Note: the PDK is modified. The flow below ran on ASAP7 with modified .lib files, in which the cells' delays, pin capacitances and power were randomly rescaled. The results are therefore not those of the original ASAP7. The other PDK files (.lef, .gds, wire RC) are unchanged.

--- src/rtl/rf_wb_scheduler_pkg.sv ---
// Shared types for the register-file write-back scheduler: register index,
// data word and the write-back request record.
package rf_wb_scheduler_pkg;

  localparam int NUM_REGS = 32;
  localparam int N_WB_REQ = 3;

  typedef logic [$clog2(NUM_REGS)-1:0] reg_addr_t;
  typedef logic [31:0]                 word_t;

  typedef struct packed {
    reg_addr_t rd_addr;
    word_t     rd_data;
  } wb_req_t;

endpackage

--- src/rtl/rf_wb_scheduler_rr_arbiter.sv ---
// Combinational round-robin arbiter: the first requester at or after ptr
// (wrapping) wins. The pointer register lives in the caller.
module rr_arbiter #(
  parameter int N = 3,
  localparam int PW = (N > 1) ? $clog2(N) : 1
) (
  input  logic [N-1:0]  req,
  input  logic [PW-1:0] ptr,
  output logic [N-1:0]  grant,
  output logic [PW-1:0] winner,
  output logic          any
);

  logic [PW:0]   sum;
  logic [PW-1:0] idx;

  // NOTE: every output and temporary gets a default first so no path infers a latch.
  always_comb begin
    grant  = '0;
    winner = '0;
    any    = 1'b0;
    sum    = '0;
    idx    = '0;
    for (int k = 0; k < N; k++) begin
      sum = {1'b0, ptr} + (PW+1)'(k);
      if (sum >= (PW+1)'(N)) sum = sum - (PW+1)'(N);
      idx = sum[PW-1:0];
      if (!any && req[idx]) begin
        grant[idx] = 1'b1;
        winner     = idx;
        any        = 1'b1;
      end
    end
  end

endmodule

--- src/rtl/rf_wb_scheduler.sv ---
// Register-file write-port sequencer: round-robin write-back arbitration,
// registered write port and a busy scoreboard that stalls RAW/WAW hazards.
module rf_wb_scheduler
  import rf_wb_scheduler_pkg::*;
#(
  parameter int N_REQ = N_WB_REQ
) (
  input  logic                  clk,
  input  logic                  rst,
  input  logic [N_REQ-1:0]      req_valid,
  output logic [N_REQ-1:0]      req_ready,
  input  reg_addr_t [N_REQ-1:0] req_rd_addr,
  input  word_t [N_REQ-1:0]     req_rd_data,
  output logic                  rf_write_en,
  output reg_addr_t             rf_rd_addr,
  output word_t                 rf_rd_data,
  input  logic                  iss_valid,
  input  reg_addr_t             iss_rs1_addr,
  input  reg_addr_t             iss_rs2_addr,
  input  reg_addr_t             iss_rd_addr,
  input  logic                  iss_uses_rs1,
  input  logic                  iss_uses_rs2,
  input  logic                  iss_writes_rd,
  output logic                  iss_stall,
  output logic [NUM_REGS-1:0]   busy_mask
);

  localparam int PW = $clog2(N_REQ);

  logic [PW-1:0]       ptr_q, ptr_d;
  logic                we_q, we_d;
  reg_addr_t           addr_q, addr_d;
  word_t               data_q, data_d;
  logic [NUM_REGS-1:0] busy_q, busy_d;

  logic [N_REQ-1:0] grant;
  logic [PW-1:0]    winner;
  logic             any_grant;
  wb_req_t          win_req;

  // Requests are masked during reset so nothing is granted until it releases.
  rr_arbiter #(.N(N_REQ)) u_arb (
    .req    (req_valid & {N_REQ{rst}}),
    .ptr    (ptr_q),
    .grant  (grant),
    .winner (winner),
    .any    (any_grant)
  );

  assign req_ready   = grant;
  assign win_req     = '{rd_addr: req_rd_addr[winner], rd_data: req_rd_data[winner]};
  assign rf_write_en = we_q;
  assign rf_rd_addr  = addr_q;
  assign rf_rd_data  = data_q;
  assign busy_mask   = busy_q;

  assign iss_stall = iss_valid & ((iss_uses_rs1  & busy_q[iss_rs1_addr]) |
                                  (iss_uses_rs2  & busy_q[iss_rs2_addr]) |
                                  (iss_writes_rd & busy_q[iss_rd_addr]));

  always_comb begin
    ptr_d  = ptr_q;
    we_d   = 1'b0;
    addr_d = addr_q;
    data_d = data_q;
    if (any_grant) begin
      ptr_d  = (winner == PW'(N_REQ-1)) ? '0 : winner + PW'(1);
      addr_d = win_req.rd_addr;
      data_d = win_req.rd_data;
      we_d   = (win_req.rd_addr != '0);
    end

    // Clear first, then set, so a same-cycle reservation of the register wins.
    busy_d = busy_q;
    if (we_q) busy_d[addr_q] = 1'b0;
    if (iss_valid && !iss_stall && iss_writes_rd) busy_d[iss_rd_addr] = 1'b1;
    busy_d[0] = 1'b0;
  end

  // NOTE: non-blocking assignments for all state so every register samples pre-edge values.
  always_ff @(posedge clk) begin
    if (!rst) begin
      ptr_q  <= '0;
      we_q   <= 1'b0;
      addr_q <= '0;
      data_q <= '0;
      busy_q <= '0;
    end else begin
      ptr_q  <= ptr_d;
      we_q   <= we_d;
      addr_q <= addr_d;
      data_q <= data_d;
      busy_q <= busy_d;
    end
  end

endmodule
--- config.mk ---
export PLATFORM = asap7
export DESIGN_NAME = rf_wb_scheduler
export DESIGN_NICKNAME = d
export VERILOG_FILES = /design/src/rtl/rf_wb_scheduler_pkg.sv /design/src/rtl/rf_wb_scheduler_rr_arbiter.sv /design/src/rtl/rf_wb_scheduler.sv
export SDC_FILE = /design/constraint.sdc
export NUM_CORES = 1
export LEC_CHECK = 0
export ABC_CLOCK_PERIOD_IN_PS = 390
export BUFFER_PORTS_ARGS = -buffer_cell BUFx2_ASAP7_75t_R
export CAP_MARGIN = 20
export CORE_MARGIN = 1
export CORE_UTILIZATION = 55
export CORNER = TC
export DETAILED_ROUTE_END_ITERATION = 10
export GPL_TIMING_DRIVEN = 0
export PLACE_DENSITY = 0.95
export SLEW_MARGIN = 0
export SYNTH_ARGS = -nofsm -noshare
export SYNTH_HDL_FRONTEND = slang
export SYNTH_HIERARCHICAL = 1
export SYNTH_MINIMUM_KEEP_SIZE = 0
export SYNTH_SLANG_ARGS = --single-unit
export TC_NLDM_LIB_FILES = /design/modified/asap7sc7p5t_AO_RVT_TT_nldm_211120.lib /design/modified/asap7sc7p5t_INVBUF_RVT_TT_nldm_220122.lib /design/modified/asap7sc7p5t_OA_RVT_TT_nldm_211120.lib /design/modified/asap7sc7p5t_SIMPLE_RVT_TT_nldm_211120.lib /design/modified/asap7sc7p5t_SEQ_RVT_TT_nldm_220123.lib
--- constraint.sdc ---
# times in ps, capacitances in fF
create_clock -name clk -period 390 [get_ports clk]
set_input_delay 19.5 -clock clk [delete_from_list [all_inputs] [get_ports clk]]
set_output_delay 19.5 -clock clk [all_outputs]
set_load 0.5 [all_outputs]
--- asap7_excerpts/config.mk ---
# From asap7/config.mk (excerpt)
# A value set with ?= is a default, which the design's own settings replace.
export DONT_USE_CELLS          = *x1p*_ASAP7* *xp*_ASAP7*
export DONT_USE_CELLS          += SDF* ICG*
export IO_PLACER_H             ?= M4
export IO_PLACER_V             ?= M5
export MIN_ROUTING_LAYER       ?= M2
export MIN_CLK_ROUTING_LAYER   ?= M4
export MAX_ROUTING_LAYER       ?= M7
--- asap7_excerpts/tech.lef ---
# From asap7/lef/asap7_tech_1x_201209.lef (excerpt)
LAYER M1
  TYPE ROUTING ;
  DIRECTION VERTICAL ;
  PITCH 0.036 ;
  WIDTH 0.018 ;
END M1
LAYER M2
  TYPE ROUTING ;
  DIRECTION HORIZONTAL ;
  WIDTH 0.018 ;
  PITCH 0.045 0.036 ;
END M2
LAYER M3
  TYPE ROUTING ;
  DIRECTION VERTICAL ;
  PITCH 0.036 ;
  WIDTH 0.018 ;
END M3
LAYER M4
  TYPE ROUTING ;
  DIRECTION HORIZONTAL ;
  PITCH 0.048 ;
  WIDTH 0.024 ;
END M4
LAYER M5
  TYPE ROUTING ;
  DIRECTION VERTICAL ;
  PITCH 0.048 ;
  WIDTH 0.024 ;
END M5
LAYER M6
  TYPE ROUTING ;
  DIRECTION HORIZONTAL ;
  PITCH 0.064 ;
  WIDTH 0.032 ;
END M6
LAYER M7
  TYPE ROUTING ;
  DIRECTION VERTICAL ;
  PITCH 0.064 ;
  WIDTH 0.032 ;
  TYPE ROUTING ;
  DIRECTION VERTICAL ;
END M7
# From asap7/lef/asap7sc7p5t_28_R_1x_220121a.lef (excerpt)
SITE asap7sc7p5t
  CLASS CORE ;
  SIZE 0.054 BY 0.270 ;
END asap7sc7p5t
--- asap7_excerpts/setRC.tcl ---
# From asap7/setRC.tcl (excerpt)
# Resistance in kohm and capacitance in fF, per um of wire. Final timing uses extracted values instead.
set_layer_rc -layer M2 -resistance 4.62311E-02 -capacitance 1.84542E-01
set_layer_rc -layer M3 -resistance 3.63251E-02 -capacitance 1.53955E-01
set_layer_rc -layer M4 -resistance 2.03083E-02 -capacitance 1.89434E-01
set_layer_rc -layer M5 -resistance 1.93005E-02 -capacitance 1.71593E-01
set_layer_rc -layer M6 -resistance 1.18619E-02 -capacitance 1.76146E-01
set_layer_rc -layer M7 -resistance 1.25311E-02 -capacitance 1.47030E-01
set_wire_rc -signal -resistance 3.23151E-02 -capacitance 1.73323E-01
set_wire_rc -clock -resistance 5.13971E-02 -capacitance 1.44549E-01
--- asap7_excerpts/modified/cells.lib ---
/* modified .lib (not the original values) */
/* An excerpt, not the whole library; the values are the modified ones that the flow read. Cells:
   for some kinds of gate, the type with the most instances after synthesis of run 1. It also covers
   part of the worst setup path after synthesis of run 1. Some of that path's arcs have their delay
   table, with only the index points near the path's slews and loads. Of an arc's conditions, only
   those that set its delay on the path are kept. Further tables are examples, with their first few
   index points only. All files have the units and conditions of the first. Everything else is left
   out. */
/* /design/modified/asap7sc7p5t_AO_RVT_TT_nldm_211120.lib (modified) */
library (asap7sc7p5t_AO_RVT_TT_nldm_211120) {
  delay_model : table_lookup;
  capacitive_load_unit (1,ff);
  leakage_power_unit : "1pW";
  time_unit : "1ps";
  voltage_unit : "1V";
  input_threshold_pct_fall : 50;
  input_threshold_pct_rise : 50;
  nom_voltage : 0.7;
  output_threshold_pct_fall : 50;
  output_threshold_pct_rise : 50;
  slew_lower_threshold_pct_fall : 10;
  slew_lower_threshold_pct_rise : 10;
  slew_upper_threshold_pct_fall : 90;
  slew_upper_threshold_pct_rise : 90;
  lu_table_template (delay_template_7x7_x1) {
    variable_1 : input_net_transition;
    variable_2 : total_output_net_capacitance;
  }
  cell (AO21x1_ASAP7_75t_R) {
    area : 0.08748;
    leakage_power () {
      value : 149.24;
    }
    pin (Y) {
      direction : output;
      function : "(A1 * A2) + (B)";
    }
    pin (A1) {
      direction : input;
      capacitance : 0.639429;
      rise_capacitance : 0.639429;
      fall_capacitance : 0.629601;
    }
    pin (A2) {
      direction : input;
      capacitance : 0.655523;
      rise_capacitance : 0.655523;
      fall_capacitance : 0.655051;
    }
    pin (B) {
      direction : input;
      capacitance : 0.656348;
      rise_capacitance : 0.649186;
      fall_capacitance : 0.656348;
    }
  }
  cell (AO22x1_ASAP7_75t_R) {
    area : 0.13122;
    pin (Y) {
      direction : output;
      function : "(A1 * A2) + (B1 * B2)";
      timing () {
        related_pin : "B1";
        timing_sense : positive_unate;
        timing_type : combinational;
        when : "(!A1 * A2 * B2)";
        cell_fall (delay_template_7x7_x1) {
          index_1 ("5, 10, 20");
          index_2 ("0.72, 1.44");
          values ( \
            "13.8785, 15.7331", \
            "14.6341, 16.487", \
            "16.493, 18.3476" \
          );
        }
      }
    }
    pin (A1) {
      direction : input;
      capacitance : 0.429279;
      rise_capacitance : 0.429279;
      fall_capacitance : 0.428646;
    }
    pin (A2) {
      direction : input;
      capacitance : 0.469862;
      rise_capacitance : 0.464898;
      fall_capacitance : 0.469862;
    }
    pin (B1) {
      direction : input;
      capacitance : 0.456472;
      rise_capacitance : 0.456472;
      fall_capacitance : 0.450327;
    }
    pin (B2) {
      direction : input;
      capacitance : 0.486958;
      rise_capacitance : 0.486958;
      fall_capacitance : 0.486725;
    }
  }
}
/* /design/modified/asap7sc7p5t_INVBUF_RVT_TT_nldm_220122.lib (modified) */
library (asap7sc7p5t_INVBUF_RVT_TT_nldm_211120) {
  lu_table_template (delay_template_7x7_x1) {
    variable_1 : input_net_transition;
    variable_2 : total_output_net_capacitance;
  }
  cell (BUFx2_ASAP7_75t_R) {
    area : 0.0729;
    leakage_power () {
      value : 144.612;
    }
    pin (Y) {
      direction : output;
      function : "A";
      timing () {
        related_pin : "A";
        timing_sense : positive_unate;
        timing_type : combinational;
        cell_rise (delay_template_7x7_x1) {
          index_1 ("5, 10, 20");
          index_2 ("1.44, 2.88, 5.76");
          values ( \
            "11.4832, 13.7314, 17.7828", \
            "12.6886, 14.8896, 19.0152", \
            "14.8792, 17.0951, 21.1285" \
          );
        }
        cell_fall (delay_template_7x7_x1) {
          index_1 ("5, 10, 20, 40");
          index_2 ("1.44, 2.88, 5.76, 11.52, 23.04");
          values ( \
            "12.3742, 14.4169, 17.9429, 24.4273, 37.0468", \
            "13.5034, 15.5605, 19.087, 25.5718, 38.2143", \
            "15.969, 17.9688, 21.4504, 28.0035, 40.6398", \
            "20.2818, 22.3925, 25.9328, 32.4437, 45.0238" \
          );
        }
      }
    }
    pin (A) {
      direction : input;
      capacitance : 0.747991;
      rise_capacitance : 0.747991;
      fall_capacitance : 0.747922;
    }
  }
  cell (INVx1_ASAP7_75t_R) {
    area : 0.04374;
    leakage_power () {
      value : 72.6455;
    }
    pin (Y) {
      direction : output;
      function : "!A";
      timing () {
        related_pin : "A";
        timing_sense : negative_unate;
        timing_type : combinational;
        cell_fall (delay_template_7x7_x1) {
          index_1 ("10, 20");
          index_2 ("0.72, 1.44, 2.88");
          values ( \
            "6.17042, 8.12768, 11.8694", \
            "8.08488, 10.6994, 14.7214" \
          );
        }
      }
    }
    pin (A) {
      direction : input;
      capacitance : 0.94849;
      rise_capacitance : 0.94849;
      fall_capacitance : 0.94806;
    }
  }
}
/* /design/modified/asap7sc7p5t_OA_RVT_TT_nldm_211120.lib (modified) */
library (asap7sc7p5t_OA_RVT_TT_nldm_211120) {
  lu_table_template (delay_template_7x7_x1) {
    variable_1 : input_net_transition;
    variable_2 : total_output_net_capacitance;
  }
  power_lut_template (power_template_7x7_x1) {
    variable_1 : input_transition_time;
    variable_2 : total_output_net_capacitance;
  }
  cell (OA211x2_ASAP7_75t_R) {
    area : 0.11664;
    leakage_power () {
      value : 277.281;
    }
    pin (Y) {
      direction : output;
      function : "(A1 * B * C) + (A2 * B * C)";
      internal_power () {
        related_pin : "C";
        when : "(!A1 * A2 * B)";
        rise_power (power_template_7x7_x1) {
          index_1 ("5, 10, 20");
          index_2 ("1.44, 2.88");
          values ( \
            "0.308342, 0.31847", \
            "0.305113, 0.315469", \
            "0.302813, 0.312375" \
          );
        }
      }
    }
    pin (A1) {
      direction : input;
      capacitance : 0.658924;
      rise_capacitance : 0.652216;
      fall_capacitance : 0.658924;
    }
    pin (A2) {
      direction : input;
      capacitance : 0.697826;
      rise_capacitance : 0.697479;
      fall_capacitance : 0.697826;
    }
    pin (B) {
      direction : input;
      capacitance : 0.531646;
      rise_capacitance : 0.531646;
      fall_capacitance : 0.523191;
    }
    pin (C) {
      direction : input;
      capacitance : 0.546013;
      rise_capacitance : 0.546013;
      fall_capacitance : 0.534406;
    }
  }
  cell (OA21x2_ASAP7_75t_R) {
    area : 0.10206;
    pin (Y) {
      direction : output;
      function : "(A1 * B) + (A2 * B)";
      timing () {
        related_pin : "A2";
        timing_sense : positive_unate;
        timing_type : combinational;
        cell_fall (delay_template_7x7_x1) {
          index_1 ("5, 10, 20");
          index_2 ("1.44, 2.88");
          values ( \
            "22.0871, 25.2987", \
            "23.3549, 26.5769", \
            "26.285, 29.5057" \
          );
        }
      }
    }
    pin (A1) {
      direction : input;
      capacitance : 0.748823;
      rise_capacitance : 0.738646;
      fall_capacitance : 0.748823;
    }
    pin (A2) {
      direction : input;
      capacitance : 0.789603;
      rise_capacitance : 0.788297;
      fall_capacitance : 0.789603;
    }
    pin (B) {
      direction : input;
      capacitance : 0.773083;
      rise_capacitance : 0.773083;
      fall_capacitance : 0.7629;
    }
  }
}
/* /design/modified/asap7sc7p5t_SIMPLE_RVT_TT_nldm_211120.lib (modified) */
library (asap7sc7p5t_SIMPLE_RVT_TT_nldm_211120) {
  lu_table_template (delay_template_7x7_x1) {
    variable_1 : input_net_transition;
    variable_2 : total_output_net_capacitance;
  }
  power_lut_template (power_template_7x7_x1) {
    variable_1 : input_transition_time;
    variable_2 : total_output_net_capacitance;
  }
  cell (AND2x2_ASAP7_75t_R) {
    area : 0.08748;
    leakage_power () {
      value : 254.636;
    }
    pin (Y) {
      direction : output;
      function : "(A * B)";
      timing () {
        related_pin : "A";
        timing_sense : positive_unate;
        timing_type : combinational;
        cell_rise (delay_template_7x7_x1) {
          index_1 ("5, 10, 20");
          index_2 ("2.88, 5.76");
          values ( \
            "18.5918, 23.6209", \
            "19.5616, 24.61", \
            "21.4215, 26.457" \
          );
        }
        cell_fall (delay_template_7x7_x1) {
          index_1 ("10, 20, 40");
          index_2 ("1.44, 2.88");
          values ( \
            "17.38, 19.963", \
            "20.3357, 22.8252", \
            "25.6482, 28.2094" \
          );
        }
      }
      internal_power () {
        related_pin : "B";
        rise_power (power_template_7x7_x1) {
          index_1 ("5, 10, 20");
          index_2 ("1.44, 2.88");
          values ( \
            "0.201362, 0.210478", \
            "0.197472, 0.206488", \
            "0.190466, 0.195699" \
          );
        }
      }
    }
    pin (A) {
      direction : input;
      capacitance : 0.531659;
      rise_capacitance : 0.531659;
      fall_capacitance : 0.517113;
    }
    pin (B) {
      direction : input;
      capacitance : 0.578954;
      rise_capacitance : 0.578627;
      fall_capacitance : 0.578954;
    }
  }
  cell (NAND2x1_ASAP7_75t_R) {
    area : 0.08748;
    leakage_power () {
      value : 105.833;
    }
    pin (Y) {
      direction : output;
      function : "(!A) + (!B)";
      timing () {
        related_pin : "A";
        timing_sense : negative_unate;
        timing_type : combinational;
        cell_rise (delay_template_7x7_x1) {
          index_1 ("5, 10, 20");
          index_2 ("0.72, 1.44");
          values ( \
            "9.33939, 12.0072", \
            "10.8833, 13.6386", \
            "14.1756, 16.879" \
          );
        }
      }
    }
    pin (A) {
      direction : input;
      capacitance : 1.19812;
      rise_capacitance : 1.19812;
      fall_capacitance : 1.1543;
    }
    pin (B) {
      direction : input;
      capacitance : 1.1983;
      rise_capacitance : 1.1965;
      fall_capacitance : 1.1983;
    }
  }
  cell (NOR2x1_ASAP7_75t_R) {
    area : 0.08748;
    leakage_power () {
      value : 141.148;
    }
    pin (Y) {
      direction : output;
      function : "(!A * !B)";
      timing () {
        related_pin : "A";
        timing_sense : negative_unate;
        timing_type : combinational;
        cell_rise (delay_template_7x7_x1) {
          index_1 ("5, 10, 20");
          index_2 ("0.72, 1.44, 2.88");
          values ( \
            "6.07748, 7.91469, 11.534", \
            "7.06208, 8.91379, 12.5519", \
            "8.62534, 10.6858, 14.3435" \
          );
        }
      }
    }
    pin (A) {
      direction : input;
      capacitance : 1.51205;
      rise_capacitance : 1.45525;
      fall_capacitance : 1.51205;
    }
    pin (B) {
      direction : input;
      capacitance : 1.53594;
      rise_capacitance : 1.53594;
      fall_capacitance : 1.53221;
    }
  }
  cell (OR3x1_ASAP7_75t_R) {
    area : 0.08748;
    leakage_power () {
      value : 105.702;
    }
    pin (Y) {
      direction : output;
      function : "(A) + (B) + (C)";
      timing () {
        related_pin : "A";
        timing_sense : positive_unate;
        timing_type : combinational;
        cell_rise (delay_template_7x7_x1) {
          index_1 ("5, 10, 20");
          index_2 ("0.72, 1.44, 2.88");
          values ( \
            "7.31759, 9.00075, 12.1994", \
            "8.23922, 9.9192, 13.1229", \
            "9.82047, 11.5045, 14.7117" \
          );
        }
      }
    }
    pin (A) {
      direction : input;
      capacitance : 0.875433;
      rise_capacitance : 0.875433;
      fall_capacitance : 0.87233;
    }
    pin (B) {
      direction : input;
      capacitance : 0.818532;
      rise_capacitance : 0.80178;
      fall_capacitance : 0.818532;
    }
    pin (C) {
      direction : input;
      capacitance : 0.818955;
      rise_capacitance : 0.80064;
      fall_capacitance : 0.818955;
    }
  }
  cell (TIELOx1_ASAP7_75t_R) {
    area : 0.04374;
    leakage_power () {
      value : 2.30127;
    }
    pin (L) {
      direction : output;
      function : "0";
    }
  }
}
/* /design/modified/asap7sc7p5t_SEQ_RVT_TT_nldm_220123.lib (modified) */
library (asap7sc7p5t_SEQ_RVT_TT_nldm_220123) {
  lu_table_template (delay_template_7x7) {
    variable_1 : input_net_transition;
    variable_2 : total_output_net_capacitance;
  }
  power_lut_template (passive_power_template_7x1) {
    variable_1 : input_transition_time;
  }
  cell (DFFHQNx1_ASAP7_75t_R) {
    area : 0.2916;
    leakage_power () {
      value : 337.713;
    }
    pin (QN) {
      direction : output;
      function : "IQN";
      timing () {
        related_pin : "CLK";
        timing_sense : non_unate;
        timing_type : rising_edge;
        cell_rise (delay_template_7x7) {
          index_1 ("5, 10, 20");
          index_2 ("0.72, 1.44");
          values ( \
            "25.7871, 28.4672", \
            "26.7362, 29.4193", \
            "28.5283, 31.2122" \
          );
        }
      }
    }
    pin (CLK) {
      direction : input;
      capacitance : 0.526957;
      rise_capacitance : 0.526658;
      fall_capacitance : 0.526957;
      internal_power () {
        when : "(!D * !QN)";
        fall_power (passive_power_template_7x1) {
          index_1 ("5, 10");
          values ( \
            "1.10751, 1.10088" \
          );
        }
      }
    }
    pin (D) {
      direction : input;
      capacitance : 0.620292;
      rise_capacitance : 0.620292;
      fall_capacitance : 0.616834;
    }
    ff (IQN,IQNN) {
      clocked_on : "CLK";
      next_state : "!D";
    }
  }
}
# results with the modified .lib
## The excerpt's cells in the synthesized netlist of run 1

Instances and area:

| library cell | number | area of all instances (sq um) |
|---|---|---|
| OA211x2 | 90 | 10.498 |
| INVx1 | 90 | 3.937 |
| AND2x2 | 73 | 6.386 |
| DFFHQNx1 | 71 | 20.704 |
| AO21x1 | 60 | 5.249 |
| NAND2x1 | 41 | 3.587 |
| BUFx2 | 40 | 2.916 |
| OA21x2 | 23 | 2.347 |
| OR3x1 | 21 | 1.837 |
| NOR2x1 | 11 | 0.962 |
| AO22x1 | 7 | 0.919 |
| TIELOx1 | 1 | 0.044 |
| types not in the excerpt (17) | 119 | 14.303 |
| all cells | 647 | 73.687 |

## Cell delays on the worst setup path before layout of run 1

OpenSTA, ideal clock, no wires.

| launch | value |
|---|---|
| path type | input port to flip-flop |
| arrival at the input port | 19.5 ps |

Arcs:

| library cell | arc | edge in and out | input transition (ps) | fanout | load capacitance (fF) | cell delay (ps) |
|---|---|---|---|---|---|---|
| BUFx2 | A -> Y | rise -> rise | 0.0 | 10 | 5.63 | 16.4 |
| BUFx2 | A -> Y | rise -> rise | 19.0 | 10 | 4.87 | 19.7 |
| AND2x2 | A -> Y | rise -> rise | 16.9 | 4 | 3.42 | 21.8 |
| INVx1 | A -> Y | rise -> fall | 16.2 | 2 | 1.56 | 10.0 |
| AO22x1 | B1 -> Y | fall -> fall | 11.4 | 1 | 0.79 | 15.1 |
| OA21x2 | A2 -> Y | fall -> fall | 6.7 | 2 | 1.25 | 22.1 |
| BUFx2 | A -> Y | fall -> fall | 10.0 | 2 | 1.70 | 13.9 |
| BUFx2 | A -> Y | fall -> fall | 7.0 | 10 | 5.93 | 18.6 |
| BUFx2 | A -> Y | fall -> fall | 16.2 | 10 | 5.17 | 19.8 |
| AND2x2 | A -> Y | fall -> fall | 14.6 | 1 | 0.66 | 17.4 |
| AO21x1 | B -> Y | fall -> fall | 6.0 | 1 | 0.60 | 11.5 |
| AO221x1 | B1 -> Y | fall -> fall | 5.1 | 1 | 0.53 | 14.6 |
| OA211x2 | C -> Y | fall -> fall | 6.2 | 1 | 0.62 | 32.6 |

| end of the path | value |
|---|---|
| arrival time | 252.9 ps |
| data required time | 386.4 ps |
| setup slack | 133.5 ps |

# results with the modified .lib
==> impl_metrics.tcl, run 1 <==
set metrics [dict create \
    grt_max_degree 13 \
    rows 42 \
    crit_chain "INVx1 -> OA211x2 -> OA21x2 -> OR4x1 -> OA211x2 -> AO21x1 -> OA21x2 -> BUFx2" \
    cpPeakStageDelay_ps 39 \
    postCtsSetupRepairBufs 0 \
    fmax_mhz 3566 \
    die-area_sq_um 184.3 \
    period_minus_slack_ps 280.4 \
    numCtsBuffers 9 \
    wl_m4_microns 404 \
    wirelength_mm 2.049 \
    via_per_inst 7.451 \
    antenna_cells 0 \
    cp.required_ps 371 \
    drive_above_1_share_pct 56.17 \
    hold_path.class "in -> reg" \
    ys_seq_area_share_pct 28.10 \
    r2r_end "rf_rd_data[17]" \
    synthCells 647 \
    drc 0 \
    worst_slew_pin_slew_ps 57.11 \
    dieWidth_microns 13.57 \
    worst-path-max-fanout 3 \
    wl_m3_microns 947 \
    cp_slowest_cell "OA211x2" \
    fin_nets 998 \
    grt_pass1_wl_mm 3.103 \
    hold_buffers 0 \
    fin_util_pct 70.89 \
    clk_pin_slew_ps 17 \
    via_count 7086 \
    crit_path_start "busy_mask[6]" \
    setup_tns_ps 0 \
    root_buffer "BUFx4" \
    overflow 0 \
    drt_iter0_markers 205 \
    firstDrtPassIters 5 \
    drt-m2-wl_microns 604 \
    final_cells 951 \
    min_from "req_rd_data[57]" \
    synth-compound-area-share_pct 39.16 \
    cts_tree "built" \
    synth_top_area_share_pct 28.10 \
    pwr_density_cell_mw_per_mm2 8998 \
    synthAdderAreaFrac_pct 0 \
    h-tree-depth 3 \
    critPathArrivalTime_ps 261 \
    whs_ps 18.30 \
    clock_skew_ps 3.300 \
    r2r_start "ptr_q[0]" \
    grt_pass1_vias 6545 \
    drv_cap 0 \
    setup_viol 0 \
    initial_utilization_pct 56.49 \
    reg2reg_setup_slack_ps 140 \
    start_kind "flop" \
    place_congestion 0.5981 \
    cts_resized 0 \
    yosys.area.top_type "DFFHQNx1" \
    dp.cells 936 \
    top_layer_used "M5" \
    synth-xor-area-share_pct 0 \
    syn_avg_cell_area_sq_um 0.1139 \
    ir_drop_uv 3672 \
    leakage_nw 117.2 \
    wl_per_cell_microns 2.155 \
    hold_viol 0 \
    synth.net_count 782 \
    area_growth_pct 25.49 \
    final_max_slew_viol_count 0 \
    ioPinCount 209 \
    synth_simple_gate_area_share_pct 21.65 \
    cp-endpoint "iss_stall" \
    slew_headroom_pct 82.15 \
    reg2reg_depth 11 \
    grtUsageTotal_pct 13.38 \
    synth_comb_area_leader "compound AO/OA/AOI/OAI gates" \
    final.fill_count 688 \
    yosysWarnings 33 \
    fp.dieH_microns 13.57 \
    postRouteAntennaNets 0 \
    setup.worst_path.end_class "output port" \
    cts_max_path_buffers 2 \
    core_area_sq_um 130.4 \
    netlist_area_sq_um 73.69 \
    clock_latency_ps 44 \
    status "completed" \
    post-route-period-util_pct 71.90 \
    rsz0062_at_grt "no" \
    clock-sinks 71 \
    hpwl_mm 1.697 \
    criticalPathCategory "reg -> out" \
    synth_seq_cells 71 \
    yosysUniqueCellTypes 29 \
    netlist_top_cells_area "DFFHQNx1, OA211x2, AND2x2, AO21x1, AO221x1" \
    place.port_buffers 205 \
]
## Yosys cell counts (all sizes together)
master,n
NAND2,41
INV,93
AO221,34
TIELO,1
AOI221,4
BUF,50
AND2,73
OA221,1
AND3,26
AOI211,1
NOR3,1
NOR2,11
OA211,90
AO21,80
OR4,4
OR3,21
AO32,11
AO22,7
OR5,2
DFFHQN,71
AND4,1
OA21,23
AO31,1
## layout by cell type (no fill, tap or decap)
cell type,instances
OA21x2,23
OR4x1,4
AO32x1,4
BUFx3,5
AO22x1,7
AOI221x1,4
INVx2,5
OR5x1,2
AO31x2,1
AO221x1,34
AO21x1,60
INVx4,1
INVx3,1
NOR3x1,1
OR3x1,21
NAND2x1,41
AND4x1,1
BUFx6f,4
OA221x2,1
TIELOx1,1
BUFx2,245
AO32x2,7
BUFx4,9
NOR2x1,11
OA211x2,90
AOI211x1,1
DFFHQNx1,71
AND3x1,26
BUFx4f,2
AO21x2,20
AND2x2,73
INVx1,91
## report_power, final
group / total [W] / internal (W) / switching (W)
Sequential: 0.000459 / 0.000450 / 0.00000899
Clock: 0.000147 / 0.0000600 / 0.0000871
Combinational: 0.000226 / 0.000134 / 0.0000921
## state kept, by name, indices dropped and copies added, names as in the netlist
signal,cells
rf_write_en,1
busy_mask,31
rf_rd_data,32
rf_rd_addr,5
ptr_q,2
## worst min path at each step
stage,end,cells past startpoint
2_1_floorplan,busy_mask[6],2
3_3_place_gp,ptr_q[0],2
3_5_place_dp,ptr_q[0],2
4_1_cts,rf_rd_data[25],3
5_1_grt,rf_rd_data[29],3
6_report,rf_rd_data[25],3
## routing by layer
| metal | up-vias | GRT usage (%) |
|---|---|---|
| M7 | - | 0 |
| M6 | 0 | 0 |
| M5 | 0 | 4.203 |
| M4 | 112 | 8.592 |
| M3 | 738 | 26.10 |
| M2 | 3491 | 26.86 |
| M1 | 2745 | - |
## final cells by class
type / instances / area (sq um) / share of cell area [%]
timing repair buffer: 205 / 14.94 / 16.16
buffer: 50 / 4.024 / 4.352
clock inverter: 5 / 0.3208 / 0.3469
clock buffer: 10 / 1.064 / 1.151
tie: 1 / 0.04374 / 0.04730
inverter: 93 / 4.112 / 4.447
multi-input combinational: 432 / 44.80 / 48.45
sequential: 71 / 20.70 / 22.39
tap: 84 / 2.449 / 2.649
## worst max-delay path, delay by kind of cell, from the launching register on
kind | cells | cell delay (ps)
compound gates | 5 | 129
flops | 1 | 38
buf+inv | 2 | 29
simple gates | 1 | 20
## per-stage QoR
step	area (sq um)	total power, W	setup WS [ps]
2_1_floorplan	73.69	0.0006367	133.5
3_3_place_gp	91.08	0.0006950	89.21
3_5_place_dp	91.08	0.0006968	87.57
4_1_cts	92.47	0.0008310	110.7
5_1_grt	92.47	0.0008454	103.5
6_report	92.47	0.0008320	109.6
## cell families after synthesis
group | Yosys count
compound gates | 252
buf+inv | 143
flops | 71
other cells | 1
simple gates | 180
No activity file was read; power rests on OpenSTA's default activity.
==> run 2, diff against run 1 <==
--- a/config.mk
+++ b/config.mk
@@ -5,15 +5,16 @@
 export SDC_FILE = /design/constraint.sdc
 export NUM_CORES = 1
 export LEC_CHECK = 0
-export ABC_CLOCK_PERIOD_IN_PS = 390
+export ABC_AREA = 1
+export ABC_CLOCK_PERIOD_IN_PS = 228
 export BUFFER_PORTS_ARGS = -buffer_cell BUFx2_ASAP7_75t_R
 export CAP_MARGIN = 20
 export CORE_MARGIN = 1
-export CORE_UTILIZATION = 55
+export CORE_UTILIZATION = 48
 export CORNER = TC
 export DETAILED_ROUTE_END_ITERATION = 10
 export GPL_TIMING_DRIVEN = 0
-export PLACE_DENSITY = 0.95
+export PLACE_DENSITY = 0.88
 export SLEW_MARGIN = 0
 export SYNTH_ARGS = -nofsm -noshare
 export SYNTH_HDL_FRONTEND = slang
==> constraint.sdc (replaced) <==
# times in ps, capacitances in fF
create_clock -name clk -period 228 [get_ports clk]
set_input_delay 11.4 -clock clk [delete_from_list [all_inputs] [get_ports clk]]
set_output_delay 11.4 -clock clk [all_outputs]
set_load 0.5 [all_outputs]
# results with the modified .lib
==> impl_metrics.tcl, run 2 <==
set metrics [dict create \
    clk_pin_slew_ps 17 \
    slew_headroom_pct 80.27 \
    synth.net_count 841 \
    area_growth_pct 29.79 \
    via_count 7812 \
    synthArstFlopShare_pct 0 \
    drc 0 \
    synthTopCellsByCount "INVx1, AOI21x1, AO21x1" \
    clock_skew_ps 3.525 \
    layout_common_cells "BUFx2, AOI21x1, AO21x1, INVx1, OA21x2" \
    clock_latency_ps 44 \
    yosysMostFrequentCell "INVx1" \
    synthCells 706 \
    ys_seq_area_share_pct 25.48 \
    criticalPathCategory "reg -> reg" \
    hold_path.class "in -> reg" \
    yosys.area.top_type "DFFHQNx1" \
    drt_iter0_markers 139 \
    wl_m4_microns 426 \
    ir_drop_uv 5011 \
    status "finished with violations" \
    hpwl_mm 1.802 \
    synth_top_area_share_pct 25.48 \
    core_area_sq_um 164.5 \
    rows 47 \
    pwr_density_cell_mw_per_mm2 15850 \
    fmax_mhz 4271 \
    netlist_top_cells_area "DFFHQNx1, AOI21x1, OA21x2, AO21x1, AO22x1" \
    netlist_area_sq_um 81.24 \
    fp.dieH_microns 15.01 \
    ioPinCount 209 \
    post-route-period-util_pct 102.7 \
    yosysWarnings 33 \
    period_minus_slack_ps 234.1 \
    start_kind "flop" \
    setup_tns_ps -82.30 \
    clock-sinks 71 \
    wl_per_cell_microns 2.202 \
    setup_viol 26 \
    pre_cts_slack_ps -42.23 \
    overflow 0 \
    grt_max_degree 12 \
    final_common_cell "BUFx2" \
    final_cells 1078 \
    dp.cells 1001 \
    numCtsBuffers 9 \
    synth_seq_cells 71 \
    via_per_inst 7.247 \
    fin_nets 1114 \
    yosysUniqueCellTypes 33 \
    finalInstanceArea_sq_um 105.4 \
    hold_viol 0 \
    drt-m2-wl_microns 743 \
    cts_max_path_buffers 2 \
    root_buffer "BUFx4" \
    layout_setup_ws_ps -6.127 \
    cts_tree "built" \
    wl_m3_mm 1.126 \
    place_congestion 0.5991 \
    drive_above_1_share_pct 46.75 \
    final_max_slew_viol_count 0 \
    die-area_sq_um 225.3 \
    grt_pass1_vias 7212 \
    leakage_nw 120.3 \
    failed_checks "negative setup slack" \
    grt_pass1_wl_mm 3.556 \
    critPathArrivalTime_ps 275 \
    syn_avg_cell_area_sq_um 0.1151 \
    initial_utilization_pct 49.40 \
    postRouteAntennaNets 0 \
    largest_reg_flops 32 \
    h-tree-depth 3 \
    dominantRegCellSynth "DFFHQNx1" \
    drv_cap 0 \
    firstDrtPassIters 4 \
    wirelength_mm 2.374 \
    worst-path-max-fanout 8 \
    place.port_buffers 201 \
    setup.worst_path.end_class "flop" \
    antenna_cells 0 \
    worst_slew_pin_slew_ps 63.15 \
    place_area_sq_um 99.07 \
    grtUsageTotal_pct 12.18 \
    dieWidth_microns 15.01 \
    cp.required_ps 269 \
    rsz0062_at_grt "yes" \
]
==> run 2: final timing paths <==
| kind | slack (ps) | startpoint | endpoint | cells past startpoint |
|---|---|---|---|---|
| worst min-delay path | 2 | req_rd_data[5] | rf_rd_data[5] | 3 |
| worst max register to register | -6 | ptr_q[1] | rf_write_en | 15 |
| worst max-delay path | -6 | ptr_q[1] | rf_write_en | 15 |
| worst min register to register | 39 | busy_mask[1] | busy_mask[1] | 2 |
==> run 2: power breakdown <==
part           switching (W)  leakage, nW  internal [W]  total (W)
sequential         0.0000161         23.3      0.000792   0.000808
clock               0.000145         1.72      0.000108   0.000253
combinational       0.000274         95.3      0.000336   0.000609
total               0.000435          120       0.00124    0.00167
==> run 2: critical path: stages (launching register included) <==
cell and delay, ps:
DFFHQNx1 32, INVx2 9, BUFx12 19, INVx4 10, NOR2x1 9, OR5x1 24
INVx1 10, OR2x6 14, INVx4 7, AND2x4 16, BUFx6f 12, AO22x2 14
AOI21x1 11, NAND2x1 10, OR4x1 18, AND3x1 12
==> run 2: cells by family (layout without fill, tap and decap cells) <==
| logic type | after synthesis | count (layout) | share of synthesized area (%) |
|---|---|---|---|
| other cells | 1 | 1 | 0.05384 |
| flops | 71 | 71 | 25.48 |
| buf+inv | 155 | 433 | 13.07 |
| compound gates | 309 | 309 | 41.74 |
| simple gates | 170 | 170 | 19.65 |
==> run 2: layout make-up <==
type,count,area (sq um)
fillers,793,59.02
multi-input cells,479,50.21
flip-flops and latches,71,20.70
repair buffers,265,19.54
plain buffers,51,5.613
inverters,101,5.176
well taps,94,2.741
clock buffers,12,1.210
clock inverters,4,0.2041
tie cells,1,0.04374
==> run 2: what timing repair did <==
action                                  4_1_cts  5_1_grt
endpoints found under the setup margin       37       36
gates cloned                                  1        0
pin swaps                                    10        4
setup buffers                                 9        5
resized for setup                            13        6
hold buffers                                 32       17
endpoints found under the hold margin        29       12
==> run 2: per-layer routing <==
metal / share of wire, % / GRT usage [%] / vias up
M1: - / - / 3015
M2: 31 / 25.43 / 3962
M3: 47 / 24.33 / 743
M4: 18 / 6.733 / 92
M5: 3.2 / 3.040 / 0
M6: 0 / 0 / 0
M7: 0 / 0 / -
==> run 2: stage by stage <==
step | total power [W] | util, % | hold WS [ps]
2_1_floorplan | 0.001281 | - | 17.28
3_3_place_gp | 0.001399 | 60.24 | 30.59
3_5_place_dp | 0.001403 | 60.24 | 31.02
4_1_cts | 0.001654 | 63.11 | 0.001797
5_1_grt | 0.001699 | 64.11 | -0.2003
6_report | 0.001671 | 64.11 | 1.853
==> run 3, diff against run 2 <==
--- a/config.mk
+++ b/config.mk
@@ -13,7 +13,6 @@
 export CORE_UTILIZATION = 48
 export CORNER = TC
 export DETAILED_ROUTE_END_ITERATION = 10
-export GPL_TIMING_DRIVEN = 0
 export PLACE_DENSITY = 0.88
 export SLEW_MARGIN = 0
 export SYNTH_ARGS = -nofsm -noshare
==> constraint.sdc (replaced) <==
# times in ps, capacitances in fF
create_clock -name clk -period 228 [get_ports clk]
set_input_delay 11.4 -clock clk [delete_from_list [all_inputs] [get_ports clk]]
set_output_delay 11.4 -clock clk [all_outputs]
set_load 5 [all_outputs]
# results with the modified .lib
==> impl_metrics.tcl, run 3 (same netlist as run 2, synthesis figures left out) <==
set metrics [dict create \
    start_kind "flop" \
    drive_above_1_share_pct 44.83 \
    grt_max_degree 41 \
    worst_slew_pin_slew_ps 96.85 \
    final_max_slew_viol_count 0 \
    antenna_cells 0 \
    drv_cap 0 \
    criticalPathCategory "reg -> reg" \
    top_layer_used "M5" \
    via_count 7752 \
    place.port_buffers 207 \
    crit_chain "INVx3 -> NAND2x2 -> AOI21x1 -> OR3x1 -> AO31x2 -> OR2x6 -> INVx4 -> AND2x4 -> AO22x2 -> AOI21x1 -> NAND2x1 -> OR4x1 -> AND3x1" \
    grtUsageTotal_pct 11.93 \
    clock_skew_ps 3.435 \
    ioPinCount 209 \
    via_per_inst 7.376 \
    fp.dieH_microns 15.01 \
    dieWidth_microns 15.01 \
    drt_iter0_markers 148 \
    pwr_density_cell_mw_per_mm2 16660 \
    crit_cells 13 \
    h-tree-depth 3 \
    ir_drop_uv 6292 \
    initial_utilization_pct 49.40 \
    cp.required_ps 264 \
    reg2reg_depth 13 \
    overflow 0 \
    final_common_cell "BUFx2" \
    cts_tree "built" \
    hold_viol 0 \
    numCtsBuffers 9 \
    r2r_start "ptr_q[0]" \
    cpMostUsedCell "AOI21x1" \
    slew_headroom_pct 69.73 \
    fin_nets 1087 \
    clock_latency_ps 44 \
    drt-m2-wl_microns 731 \
    cp_slowest_cell "DFFHQNx1" \
    root_buffer "BUFx4" \
    r2r_end "rf_write_en" \
    core_area_sq_um 164.5 \
    largest_reg_flops 32 \
    clk_pin_slew_ps 17 \
    cts_max_path_buffers 2 \
    critPathArrivalTime_ps 258 \
    period_minus_slack_ps 221.7 \
    worst-path-max-fanout 8 \
    rows 47 \
    final.fill_count 749 \
    leakage_nw 114.5 \
    grt_pass1_vias 6994 \
    final_cells 1051 \
    hold_path.class "in -> reg" \
    dp.cells 981 \
    cp_top_family "simple AND/OR/NAND/NOR gates" \
    status "completed" \
    grt_pass1_wl_mm 3.477 \
    crit_buf_inv 2 \
    wl_m3_mm 1.101 \
    reg2reg_setup_slack_ps 6 \
    drc 0 \
    hold_depth 3 \
    clock-sinks 71 \
    wl_per_cell_microns 2.239 \
    area_growth_pct 25.75 \
    cpPeakStageDelay_ps 34 \
    setup.worst_path.end_class "flop" \
    postRouteAntennaNets 0 \
    post-route-period-util_pct 97.24 \
    wirelength_mm 2.353 \
    firstDrtPassIters 4 \
    place_congestion 0.5980 \
    layout_common_cells "BUFx2, AOI21x1, INVx1, AO21x1, OA21x2" \
    setup_tns_ps 0 \
    cp-endpoint "rf_write_en" \
    rsz0062_at_grt "no" \
    hpwl_mm 1.744 \
    die-area_sq_um 225.3 \
    wl_m4_microns 418 \
    fmax_mhz 4510 \
    setup_viol 0 \
    crit_path_start "ptr_q[0]" \
]
## run 3: how the worst min path moves through the flow
stage                          from        endpoint  slack, ps
floorplan           req_rd_addr[13]   rf_rd_addr[3]         17
global placement       busy_mask[5]    busy_mask[5]         36
detailed placement     busy_mask[5]    busy_mask[5]         36
CTS                 req_rd_data[49]  rf_rd_data[17]       0.09
global route        req_rd_data[66]   rf_rd_data[2]       -0.1
finish              req_rd_data[44]  rf_rd_data[12]          1
## run 3: area by class of cell
cell class              instances  area [sq um]  area share [%]
well taps                      94         2.741           2.683
multi-input cells             479         50.23           49.17
flip-flops and latches         71         20.70           20.27
clock buffers                  12         1.210           1.185
clock inverters                 4        0.2041          0.1998
inverters                     101         5.118           5.009
repair inverters                1       0.04374         0.04281
tie cells                       1       0.04374         0.04281
repair buffers                288         21.87           21.41
## run 3: through the flow
step                      instance area [sq um]  utilization, %  power (W)  setup WS, ps  hold slack (ps)
final                                     102.2           62.12   0.001702         6.295            1.077
after global routing                      102.2           62.12   0.001730        0.2580          -0.1491
after global placement                    96.56           58.71   0.001434         3.151            35.94
after detailed placement                  96.56           58.71   0.001438        -1.231            36.45
after CTS                                 99.63           60.58   0.001676         1.127          0.08590
after floorplan                           81.78               -   0.001335        -6.983            17.28
## run 3: report_power, final
part	switching [W]	internal (W)	leakage, nW
Sequential	0.0000170	0.000793	23.3
Combinational	0.000315	0.000324	89.5
Clock	0.000145	0.000108	1.72
Total	0.000478	0.00122	115
## run 3: timing repair
| item | in CTS | in global routing |
|---|---|---|
| pin swaps | 1 | 5 |
| gates cloned | 0 | 1 |
| gates resized for setup | 2 | 7 |
| setup buffers | 1 | 6 |
| hold buffers | 21 | 25 |
| endpoints found under the hold margin | 15 | 17 |
| setup endpoints to repair | 2 | 20 |
## run 3: per-layer routing
layer  global-route usage (%)  up-vias
M1                          -     2961
M5                      3.493        0
M7                          0        -
M3                      23.55      767
M4                      7.516      108
M2                      23.88     3916
M6                          0        0
## run 3: worst min-delay path, cell delays in order
cell and delay [ps]:
BUFx2 10, AO22x1 11, OA21x2 21
